[config.mk]
export PLATFORM = asap7
export DESIGN_NAME = hazard_forward_unit
export DESIGN_NICKNAME = d
export VERILOG_FILES = /design/src/rtl/hazard_forward_unit.sv
export SDC_FILE = /design/constraint.sdc
export NUM_CORES = 1
export LEC_CHECK = 0
export BUFFER_PORTS_ARGS = -buffer_cell BUFx2_ASAP7_75t_R
export CORE_MARGIN = 3
export CORE_UTILIZATION = 40
export CORNER = WC
export DETAILED_ROUTE_END_ITERATION = 7
export PLACE_DENSITY = 0.65
export REMOVE_ABC_BUFFERS = 1
export SLEW_MARGIN = 0
export SYNTH_ARGS = -nofsm -noshare
export SYNTH_HDL_FRONTEND = slang
export SYNTH_SLANG_ARGS = --single-unit
[constraint.sdc]
# times in ps, capacitances in fF
create_clock -name clk -period 500 [get_ports clk]
set_input_delay 25 -clock clk [delete_from_list [all_inputs] [get_ports clk]]
set_output_delay 25 -clock clk [all_outputs]
set_load 1 [all_outputs]
[src/rtl/hazard_forward_unit.sv]
// Decode-stage dependency unit: latches one instruction per cycle, tracks older destinations,
// and produces execute-stage forwarding selects plus a one-bubble load-use stall.
module hazard_forward_unit #(
  parameter int unsigned OP_W  = 5,
  parameter int unsigned REG_W = 5,
  parameter int unsigned DEPTH = 3,
  parameter int unsigned SEL_W = 3,
  parameter int unsigned CNT_W = 16
) (
  input  logic             clk,
  input  logic             reset,
  input  logic             in_valid,
  output logic             in_ready,
  input  logic [OP_W-1:0]  in_op,
  input  logic [REG_W-1:0] in_rd,
  input  logic [REG_W-1:0] in_rs_a,
  input  logic [REG_W-1:0] in_rs_b,
  input  logic             in_use_a,
  input  logic             in_use_b,
  input  logic             in_wr_en,
  input  logic             in_is_load,
  input  logic             flush,
  output logic             dec_valid,
  output logic [OP_W-1:0]  dec_op,
  output logic [REG_W-1:0] dec_rd,
  output logic [SEL_W-1:0] sel_a,
  output logic [SEL_W-1:0] sel_b,
  output logic             stall,
  output logic [CNT_W-1:0] stall_cnt
);

  typedef struct packed {
    logic             valid;
    logic [OP_W-1:0]  op;
    logic [REG_W-1:0] rd;
    logic [REG_W-1:0] rs_a;
    logic [REG_W-1:0] rs_b;
    logic             use_a;
    logic             use_b;
    logic             wr_en;
    logic             is_load;
  } dec_t;

  // Load flag is not kept per history entry: only the decode slot can raise a stall.
  typedef struct packed {
    logic             v;
    logic [REG_W-1:0] rd;
  } hist_t;

  dec_t             dec_q, dec_d;
  hist_t            hist_q [DEPTH];
  hist_t            hist_d [DEPTH];
  logic [CNT_W-1:0] cnt_q, cnt_d;
  logic             haz;

  // Load-use hazard between the incoming instruction and a load sitting in decode.
  always_comb begin
    haz = 1'b0;
    if (in_valid && dec_q.valid && dec_q.is_load && dec_q.wr_en && (dec_q.rd != '0)) begin
      haz = (in_use_a && (in_rs_a == dec_q.rd)) || (in_use_b && (in_rs_b == dec_q.rd));
    end
  end

  assign stall    = reset & haz & ~flush;
  assign in_ready = reset & ~haz & ~flush;

  // Forwarding selects: scan oldest to youngest so the nearest match overwrites.
  always_comb begin
    sel_a = '0;
    sel_b = '0;
    for (int k = int'(DEPTH) - 1; k >= 0; k--) begin
      if (hist_q[k].v && (hist_q[k].rd == dec_q.rs_a)) sel_a = SEL_W'(k + 1);
      if (hist_q[k].v && (hist_q[k].rd == dec_q.rs_b)) sel_b = SEL_W'(k + 1);
    end
    if (!reset || !dec_q.valid || !dec_q.use_a || (dec_q.rs_a == '0)) sel_a = '0;
    if (!reset || !dec_q.valid || !dec_q.use_b || (dec_q.rs_b == '0)) sel_b = '0;
  end

  // Next-state: decode register, history shift, saturating stall counter.
  always_comb begin
    dec_d = '0;
    if (!flush && in_valid && in_ready) begin
      dec_d.valid   = 1'b1;
      dec_d.op      = in_op;
      dec_d.rd      = in_rd;
      dec_d.rs_a    = in_rs_a;
      dec_d.rs_b    = in_rs_b;
      dec_d.use_a   = in_use_a;
      dec_d.use_b   = in_use_b;
      dec_d.wr_en   = in_wr_en;
      dec_d.is_load = in_is_load;
    end

    hist_d[0].v  = dec_q.valid & dec_q.wr_en & (dec_q.rd != '0);
    hist_d[0].rd = dec_q.rd;
    for (int k = 1; k < int'(DEPTH); k++) begin
      hist_d[k] = hist_q[k-1];
    end

    cnt_d = cnt_q;
    if (stall && (cnt_q != '1)) cnt_d = cnt_q + CNT_W'(1);
  end

  always_ff @(posedge clk) begin
    if (!reset) begin
      dec_q <= '0;
      cnt_q <= '0;
      for (int k = 0; k < int'(DEPTH); k++) begin
        hist_q[k] <= '0;
      end
    end else begin
      dec_q <= dec_d;
      cnt_q <= cnt_d;
      for (int k = 0; k < int'(DEPTH); k++) begin
        hist_q[k] <= hist_d[k];
      end
    end
  end

  assign dec_valid = dec_q.valid;
  assign dec_op    = dec_q.op;
  assign dec_rd    = dec_q.rd;
  assign stall_cnt = cnt_q;

endmodule
==> results of run 1 <==
==> stage by stage <==
step | worst slack, ps | cells
after floorplan | 24.3 | 280
after global placement | 35.4 | 429
after detailed placement | 27.6 | 429
after CTS | -8.99 | 494
after global routing | -24.6 | 524
final | -4.33 | 524
==> repair_timing <==
action,CTS,global route
hold buffers,48,10
endpoints found under the setup margin,2,9
cloned,0,1
setup buffers,1,19
resized for setup,5,1
pin swaps,3,2
endpoints found under the hold margin,24,10
==> layer usage <==
layer	wire length (um)	vias up	GRT usage, %	share of wire [%]
M4	115	45	2.72	12
M2	316	1560	7.46	34
M5	57	0	2.39	6.1
M6	0	0	0	0
M3	449	154	8.12	48
M1	-	1258	-	-
M7	0	-	0	0
==> worst register-to-register path, delay by kind of cell, from the launching register on <==
family / cells / stage delay (ps)
simple gates: 3 / 192
xor+xnor: 1 / 49
buf+inv: 2 / 81
compound gates: 2 / 41
flops: 1 / 90
==> flip-flops by register name, indices dropped and copies added, names as in the netlist <==
register   flops
hist_q        18
dec_op         5
stall_cnt     16
dec_valid      1
dec_q         14
dec_rd         5
==> cells in the mapped netlist (all sizes together) <==
master  number  area (um2)
AND2        36        3.15
AND3         6       0.525
AND4         8       0.816
AND5         3       0.350
AO21         6       0.525
AO221        1       0.146
AOI21        7       0.816
AOI211       2       0.350
AOI22        2       0.292
BUF         21        1.78
DFFHQN      59        17.2
INV         37        1.62
NAND2        5       0.437
NAND3        1       0.160
NOR2        18        1.57
NOR3         2       0.321
OA21         4       0.408
OA211        2       0.233
OAI21        6       0.700
OR2          2       0.175
OR3         17        1.52
OR4         11        1.15
OR5          3       0.350
TIELO        1      0.0437
XNOR2       19        3.05
XOR2        21        3.37
==> final timing paths <==
path	start	slack [ps]	to
setup / recovery	dec_rd[4]	-4	in_ready
hold / removal	in_rd[1]	6	dec_rd[1]
setup reg to reg	dec_rd[4]	23	stall_cnt[11]
hold reg to reg	hist_q[0][11]	91	hist_q[0][17]
==> logic make-up (layout without fill, tap and decap cells) <==
logic type	after synthesis	after routing	synth area share [%]
AO/OA/AOI/OAI	30	30	8.45
XOR/XNOR	40	40	15.6
buffers and inverters	58	208	8.27
flip-flops	59	59	41.9
other	1	2	0.107
AND/OR/NAND/NOR	112	113	25.6
==> final cells by class <==
| cell class | instances | area (um2) |
|---|---|---|
| Inverter | 37 | 1.62 |
| Fill cell | 474 | 42.9 |
| Tap cell | 72 | 2.10 |
| Tie cell | 2 | 0.0875 |
| Clock inverter | 2 | 0.175 |
| Clock buffer | 14 | 2.14 |
| Sequential cell | 59 | 17.2 |
| Multi-Input combinational cell | 183 | 20.5 |
| Timing Repair Buffer | 155 | 11.4 |
==> power by group <==
part           leakage, nW  switching, mW  total (mW)  internal (mW)
clock                 43.8         0.0427       0.110         0.0668
combinational          553        0.00891      0.0249         0.0155
sequential             151        0.00136       0.112          0.111
==> out/qor.yml, run 1 <==
rows: 36
chipWidth_um: 16.1
grt_max_degree: 19
setup_ws_ps: -4.33
clock_path_buffers: 2
ys_ff_latch: 59
drc: 0
syn_to_final_growth_pct: 34.5
drtIter0Drc: 27
antenna_left: 0
grt_usage_pct: 4.21
syn_area_per_cell_um2: 0.137
fin_setup_tns_ps: -4.33
crit_path_max_incr_delay_ps: 90
hold_viol: 0
syn-instance-count: 300
cap_violations: 0
failed_checks: "setup timing"
htree_levels: 3
arrival_ps: 479
finalCritPeriodShare_pct: 101
fp.dieH_um: 16.1
grt_pass1_wl_um: 1380
total_power_mw: 0.247
design_area_um2: 55.2
hpwl_um: 700
relSlewSlack_pct: 51.4
critical_path_class: "flip-flop to primary output"
min_period_ps: 504
grt_pass1_vias: 2877
drv_slew: 0
crit_fanout: 3
postRouteWirelength_um: 938
rsz0062_at_grt: "yes"
dr_total_vias: 3017
cts_made_buffers: 9
min_path_type: "primary input to flip-flop"
final_util_pct: 56.3
gp_congestion: 0.558
mostFrequentLayoutCell: "BUFx2"
power_density_nw_per_um2: 4470
path_delay_family: "simple AND/OR/NAND/NOR gates"
final_cell_mix: "BUFx2, DFFHQNx1, INVx1"
avgRoutedWirePerCell_um: 1.79
timing.critical_path.mode_cell: "BUFx3"
yosys_warnings: 2
crit_path_cell_trace: "BUFx3 -> XOR2x2 -> AND4x1 -> AOI22x1 -> OR4x2 -> AND3x1 -> BUFx3"
path_clk_slew_ps: 52
timing.hold.ws_ps: 6.03
ys_seq_area_share_pct: 41.9
crit_path_start_kind: "flip-flop"
cts_sinks: 59
via_per_inst: 5.76
drive_gt1_share_pct: 57.3
crit_slowest_cell: "DFFHQNx1"
crit_path_end_kind: "primary output"
start_util_pct: 41.8
ir_drop_mv: 1.76
port_buffers: 60
required_ps: 475
dpl_cell_area_um2: 47.0
reg2reg_depth: 8
diodes: 0
worstMarginPinSlew_ps: 155
p_leak_nw: 748
ios: 63
core_area_um2: 98.2
status: "complete, but fails checks"
die_area_um2: 260
min_path_cells: 4
fin_skew_ps: 9.19
critPathBufInv: 2
finalSetupViolations: 1
synth.cell_area_um2: 41.1
insertion_delay_ps: 94
dr.pass1.iters: 4
globalRoute.totalOverflow: 0
synth.distinct_cells: 30
nNetsFinal: 475
cts_root_buf: "BUFx2"
crit_cells: 7
fmaxAchievable_ghz: 1.98
cts_tree: "built"
Note: power is estimated with default switching activity, not from simulation.
==> inputs of run 2 (changes only) <==
--- a/config.mk
+++ b/config.mk
@@ -10,7 +10,8 @@
 export CORE_UTILIZATION = 40
 export CORNER = WC
 export DETAILED_ROUTE_END_ITERATION = 7
-export PLACE_DENSITY = 0.65
+export MAX_ROUTING_LAYER = M5
+export PLACE_DENSITY = 0.66
 export REMOVE_ABC_BUFFERS = 1
 export SLEW_MARGIN = 0
 export SYNTH_ARGS = -nofsm -noshare
==> run 2 against run 1 <==
  * The run still ends with setup timing unresolved
  * Clock power decreased by 21%
  * Largest power group unchanged
  * Non-clock buffer count up 11
  * Clock skew rose by 0.62 ps
  * Cell count up 2.1%
  * Maximum frequency decreased by 0.93%
  * First-iteration DRC count increased by 81%
  * Largest cell class unchanged
  * Combinational power is 2% higher
  * Cell area increased by 0.63%
  * Routed wire length rose by 2.3%
  * Register-to-register slack got worse by 12 ps
==> out/qor.yml, run 2 (synthesized netlist as in run 1, its figures left out) <==
finalCritPeriodShare_pct: 102  # was 101%
cts_sinks: 59  # unchanged
fp.dieH_um: 16.1  # unchanged
htree_levels: 3  # unchanged
min_path_cells: 4  # unchanged
fmaxAchievable_ghz: 1.96  # was 1.98 GHz
crit_fanout: 3  # unchanged
nNetsFinal: 486  # was 475
crit_path_start_kind: "flip-flop"  # unchanged
critical_path_class: "flip-flop to primary output"  # unchanged
drv_slew: 0  # unchanged
dr.pass1.iters: 4  # unchanged
crit_path_end_kind: "primary output"  # unchanged
dp_slack_ps: 27.2  # was 27.6 ps
via_per_inst: 5.63  # was 5.76
wl_m2_um: 324  # was 316 um
min_period_ps: 509  # was 504 ps
fin_setup_tns_ps: -11.3  # was -4.33 ps
drc: 0  # unchanged
hold_viol: 0  # unchanged
relSlewSlack_pct: 56.4  # was 51.4%
core_area_um2: 98.2  # unchanged
postRouteWirelength_um: 960  # was 938 um
syn_to_final_growth_pct: 35.3  # was 34.5%
dr_total_vias: 3011  # was 3,017
avgRoutedWirePerCell_um: 1.79  # about the same
min_path_type: "primary input to flip-flop"  # unchanged
mostFrequentLayoutCell: "BUFx2"  # unchanged
required_ps: 475  # about the same
die_area_um2: 260  # unchanged
drtIter0Drc: 49  # was 27
arrival_ps: 484  # was 479 ps
grt_max_degree: 26  # was 19
reg2reg_slack_ps: 11  # was 23 ps
startpoint: "dec_rd[2]"  # was dec_rd[4]
top_layer: "M5"  # unchanged
ios: 63  # unchanged
ir_drop_mv: 1.67  # was 1.76 mV
wl_m3_um: 471  # was 449 um
power_density_nw_per_um2: 4040  # was 4470 nW/um2
start_util_pct: 41.8  # unchanged
finalSetupViolations: 2  # was 1
failed_checks: "setup timing"  # unchanged
holdCritStartpoint: "in_use_a"  # was in_rd[1]
status: "complete, but fails checks"  # unchanged
largest_reg_flops: 18  # unchanged
grt_pass1_wl_um: 1440  # was 1380 um
fillers: 498  # was 474
hpwl_um: 717  # was 700 um
cts_root_buf: "BUFx2"  # unchanged
drive_gt1_share_pct: 58.3  # was 57.3%
clock_path_buffers: 2  # unchanged
final_cell_mix: "BUFx2, DFFHQNx1, INVx1"  # unchanged
ff_latch_area_um2: 17.2  # unchanged
chipWidth_um: 16.1  # unchanged
rr_endpoint: "stall_cnt[8]"  # was stall_cnt[11]
diodes: 0  # unchanged
insertion_delay_ps: 97  # was 94 ps
gp_congestion: 0.609  # was 0.558
grt_usage_pct: 5.69  # was 4.21%
cap_violations: 0  # unchanged
p_leak_nw: 759  # was 748 nW
antenna_left: 0  # unchanged
rows: 36  # unchanged
path_clk_slew_ps: 52  # about the same
top_register: "hist_q"  # unchanged
m4_wirelength_um: 111  # was 115 um
grt_pass1_vias: 2954  # was 2,877
rsz0062_at_grt: "yes"  # unchanged
reg2reg_from: "dec_rd[2]"  # was dec_rd[4]
min_to: "dec_q[3]"  # was dec_rd[1]
cts_made_buffers: 9  # unchanged
setup_ws_ps: -9.06  # was -4.33 ps
cts_tree: "built"  # unchanged
fin_skew_ps: 9.81  # was 9.19 ps
reg2reg_depth: 7  # was 8
multi_input_area_um2: 20.5  # unchanged
globalRoute.totalOverflow: 0  # unchanged
port_buffers: 60  # unchanged
worstMarginPinSlew_ps: 140  # was 155 ps
-- run 2: stage by stage --
stage / instances / power, mW / utilization (%) / hold slack [ps] / instance area, um2
CTS: 508 / 0.224 / 54.5 / 0.115 / 53.5
finish: 535 / 0.225 / 56.6 / 9.35 / 55.6
global placement: 428 / 0.135 / 47.9 / 61.7 / 47.0
floorplan: 280 / 0.128 / - / 27.9 / 39.3
detailed placement: 428 / 0.135 / 47.9 / 62.1 / 47.0
global route: 535 / 0.231 / 56.6 / 0.170 / 55.6
-- run 2: area by class of cell --
class                   count  share of cell area (%)
flip-flops and latches     59                    31.0
tie cells                   2                   0.157
clock buffers              11                    2.34
inverters                  37                    2.91
well taps                  72                    3.78
multi-input cells         183                    36.9
clock inverters             5                   0.892
repair buffers            166                    22.1
-- run 2: how the worst max path moves through the flow --
stage	end	slack, ps	cells after the start
floorplan	stall_cnt[8]	24	6
detailed placement	dec_q[12]	27	8
CTS	in_ready	-15	7
global placement	dec_op[0]	33	8
global route	in_ready	-31	7
finish	in_ready	-9	7
-- run 2: routing by layer --
| metal | global-route usage (%) | vias to the layer above |
|---|---|---|
| M7 | - | - |
| M6 | - | 0 |
| M5 | 2.22 | 0 |
| M4 | 2.80 | 50 |
| M3 | 8.79 | 149 |
| M2 | 7.64 | 1532 |
| M1 | - | 1280 |
-- run 2: worst max-delay path, stage by stage, from the launching register on --
cell and delay (ps):
DFFHQNx1 94, BUFx2 38, AND5x1 36, OR3x1 48, BUFx2 35, OR4x2 77
AND3x1 32, BUFx3 28
-- run 2: repair_timing --
item | 4_1_cts | 5_1_grt
pin swaps | 8 | 8
cloned | 0 | 1
gates resized for setup | 7 | 1
endpoints found under the hold margin | 25 | 8
setup endpoints to repair | 3 | 20
hold buffers | 57 | 8
setup buffers | 7 | 18
-- run 2: power by group --
part | switching (mW) | total, mW | internal, mW | leakage [nW]
clock network | 0.0453 | 0.0868 | 0.0415 | 31.1
registers | 0.00129 | 0.112 | 0.111 | 151
logic | 0.00912 | 0.0255 | 0.0158 | 577
==> inputs of run 3 (changes only) <==
--- a/config.mk
+++ b/config.mk
@@ -11,8 +11,9 @@
 export CORNER = WC
 export DETAILED_ROUTE_END_ITERATION = 7
 export MAX_ROUTING_LAYER = M5
-export PLACE_DENSITY = 0.66
+export PLACE_DENSITY = 0.63
 export REMOVE_ABC_BUFFERS = 1
+export SETUP_SLACK_MARGIN = 40.0
 export SLEW_MARGIN = 0
 export SYNTH_ARGS = -nofsm -noshare
 export SYNTH_HDL_FRONTEND = slang
==> constraint.sdc (replaced) <==
# times in ps, capacitances in fF
create_clock -name clk -period 570 [get_ports clk]
set_input_delay 28.5 -clock clk [delete_from_list [all_inputs] [get_ports clk]]
set_output_delay 28.5 -clock clk [all_outputs]
set_load 1 [all_outputs]
==> run 3 against run 2 <==
  * The run now ends clean
  * Highest routed layer unchanged
  * Worst hold slack gained 2.1 ps
  * Clock-buffer cell count grew 5
  * Sequential share of layout area grew 2.0 points
  * Global-route usage shrank 0.28 points
  * Critical path type is now flip-flop to flip-flop
==> out/qor.yml, run 3 (synthesized netlist as in run 1, its figures left out) <==
dr.pass1.iters: 2  # was 4
finalCritPeriodShare_pct: 90.2
fp.dieH_um: 16.1  # unchanged
cts_tree: "built"  # unchanged
chipWidth_um: 16.1  # unchanged
p_leak_nw: 689  # was 759 nW
power_density_nw_per_um2: 4060  # was 4040 nW/um2
critical_path_class: "flip-flop to flip-flop"  # was flip-flop to primary output
postRouteWirelength_um: 889  # was 960 um
crit_fanout: 15  # was 3
hold_viol: 0  # unchanged
min_path_cells: 4  # unchanged
largest_reg_flops: 18  # unchanged
cap_violations: 0  # unchanged
final_cell_mix: "BUFx2, DFFHQNx1, INVx1"  # unchanged
layout.cells.non_filler: 485  # was 535
grt_max_degree: 26  # unchanged
avgRoutedWirePerCell_um: 1.83  # was 1.79 um
drv_slew: 0  # unchanged
dr_total_vias: 2749  # was 3,011
drive_gt1_share_pct: 53.8  # was 58.3%
drtIter0Drc: 60  # was 49
top_register: "hist_q"  # unchanged
reg2reg_depth: 6  # was 7
min_path_type: "primary input to flip-flop"  # unchanged
timing.hold.ws_ps: 11.4  # was 9.35 ps
die_area_um2: 260  # unchanged
antenna_left: 0  # unchanged
min_to: "dec_rd[4]"  # was dec_q[3]
globalRoute.totalOverflow: 0  # unchanged
ir_drop_mv: 1.89  # was 1.67 mV
crit_path_max_incr_delay_ps: 107  # was 94 ps
cts_root_buf: "BUFx2"  # unchanged
syn_to_final_growth_pct: 27.2  # was 35.3%
rr_endpoint: "stall_cnt[11]"  # was stall_cnt[8]
crit_path_cell_trace: "AND5x1 -> OR3x1 -> OR4x1 -> OR3x2 -> OR4x1 -> AOI21x1"  # was BUFx2 -> AND5x1 -> OR3x1 -> BUFx2 -> OR4x2 -> AND3x1 -> BUFx3
status: "finished clean"  # was complete, but fails checks
crit_path_start_kind: "flip-flop"  # unchanged
worstMarginPinSlew_ps: 134  # was 140 ps
crit_path_end_kind: "flip-flop"  # was primary output
grt_pass1_wl_um: 1370  # was 1440 um
clock_path_buffers: 2  # unchanged
required_ps: 638  # was 475 ps
core_area_um2: 98.2  # unchanged
htree_levels: 3  # unchanged
hpwl_um: 691  # was 717 um
grt_usage_pct: 5.41  # was 5.69%
ios: 63  # unchanged
path_clk_slew_ps: 48  # was 52 ps
reg2reg_from: "dec_rd[3]"  # was dec_rd[2]
port_buffers: 60  # unchanged
fmaxAchievable_ghz: 1.95
reg2reg_slack_ps: 56  # was 11 ps
start_util_pct: 41.8  # unchanged
rsz0062_at_grt: "no"  # was yes
min_period_ps: 514
via_per_inst: 5.67  # was 5.63
timing.critical_path.mode_cell: "OR4x1"  # was BUFx2
rows: 36  # unchanged
gp_congestion: 0.606  # was 0.609
numPlacedInstances: 415  # was 428
crit_slowest_cell: "DFFHQNx1"  # unchanged
relSlewSlack_pct: 58.2  # was 56.4%
diodes: 0  # unchanged
arrival_ps: 582  # was 484 ps
total_power_mw: 0.212  # was 0.225 mW
fin_setup_tns_ps: 0  # was -11.3 ps
cts_sinks: 59  # unchanged
insertion_delay_ps: 94  # was 97 ps
fin_skew_ps: 9.42  # was 9.81 ps
finalSetupViolations: 0  # was 2
drc: 0  # unchanged
fillers: 496  # was 498
grt_pass1_vias: 2782  # was 2,954
nNetsFinal: 436  # was 486
holdCritStartpoint: "in_rd[4]"  # was in_use_a
mostFrequentLayoutCell: "BUFx2"  # unchanged
cts_made_buffers: 9  # unchanged
==> run 3: layer usage <==
metal  vias to the layer above  track usage [%]  wire length, um
M7                           -                -                0
M6                           0                -                0
M5                           0             1.77               42
M4                          43             2.92              107
M3                         127             8.13              416
M2                        1401             7.60              323
M1                        1178                -                -
==> run 3: worst max-delay path by stage <==
stage | from | depth (start not counted) | slack (ps) | endpoint
3_3_place_gp | dec_rd[1] | 6 | 63 | dec_op[4]
5_1_grt | dec_rd[2] | 6 | 39 | stall_cnt[11]
3_5_place_dp | dec_rd[3] | 6 | 60 | dec_rd[3]
2_1_floorplan | dec_rd[3] | 6 | 94 | stall_cnt[8]
4_1_cts | dec_rd[2] | 6 | 51 | dec_q[4]
6_report | dec_rd[3] | 6 | 56 | stall_cnt[11]
==> run 3: stage by stage <==
stage                     setup slack [ps]  utilization, %  instance area (um2)
after global placement                63.0            46.9                 46.0
final                                 56.1            53.2                 52.2
after global routing                  39.1            53.2                 52.2
after CTS                             51.2            52.8                 51.8
after floorplan                       94.3               -                 39.3
after detailed placement              59.9            46.9                 46.0
==> run 3: what timing repair did <==
| item | in CTS | in global routing |
|---|---|---|
| hold buffers | 49 | 4 |
| setup buffers | 0 | 1 |
| endpoints found under the setup margin | 0 | 25 |
| endpoints found under the hold margin | 30 | 4 |
| gates resized for setup | 0 | 1 |
==> run 3: critical path: cells and delay by family, from the launching register on <==
family / cells / cell delay (ps)
AO/OA/AOI/OAI: 1 / 19
flip-flops: 1 / 107
AND/OR/NAND/NOR: 5 / 359
==> run 3: where the power goes <==
| group | total, mW | internal, mW | switching (mW) |
|---|---|---|---|
| sequential | 0.0990 | 0.0973 | 0.00150 |
| clock | 0.0934 | 0.0575 | 0.0358 |
| combinational | 0.0198 | 0.0123 | 0.00700 |
==> run 3: layout make-up <==
cell class | count | area [um2] | share of cell area (%)
clock buffers | 16 | 2.25 | 4.30
well taps | 72 | 2.10 | 4.02
multi-input cells | 182 | 20.4 | 39.1
repair buffers | 117 | 8.53 | 16.3
flip-flops and latches | 59 | 17.2 | 33.0
inverters | 37 | 1.62 | 3.10
tie cells | 2 | 0.0875 | 0.168
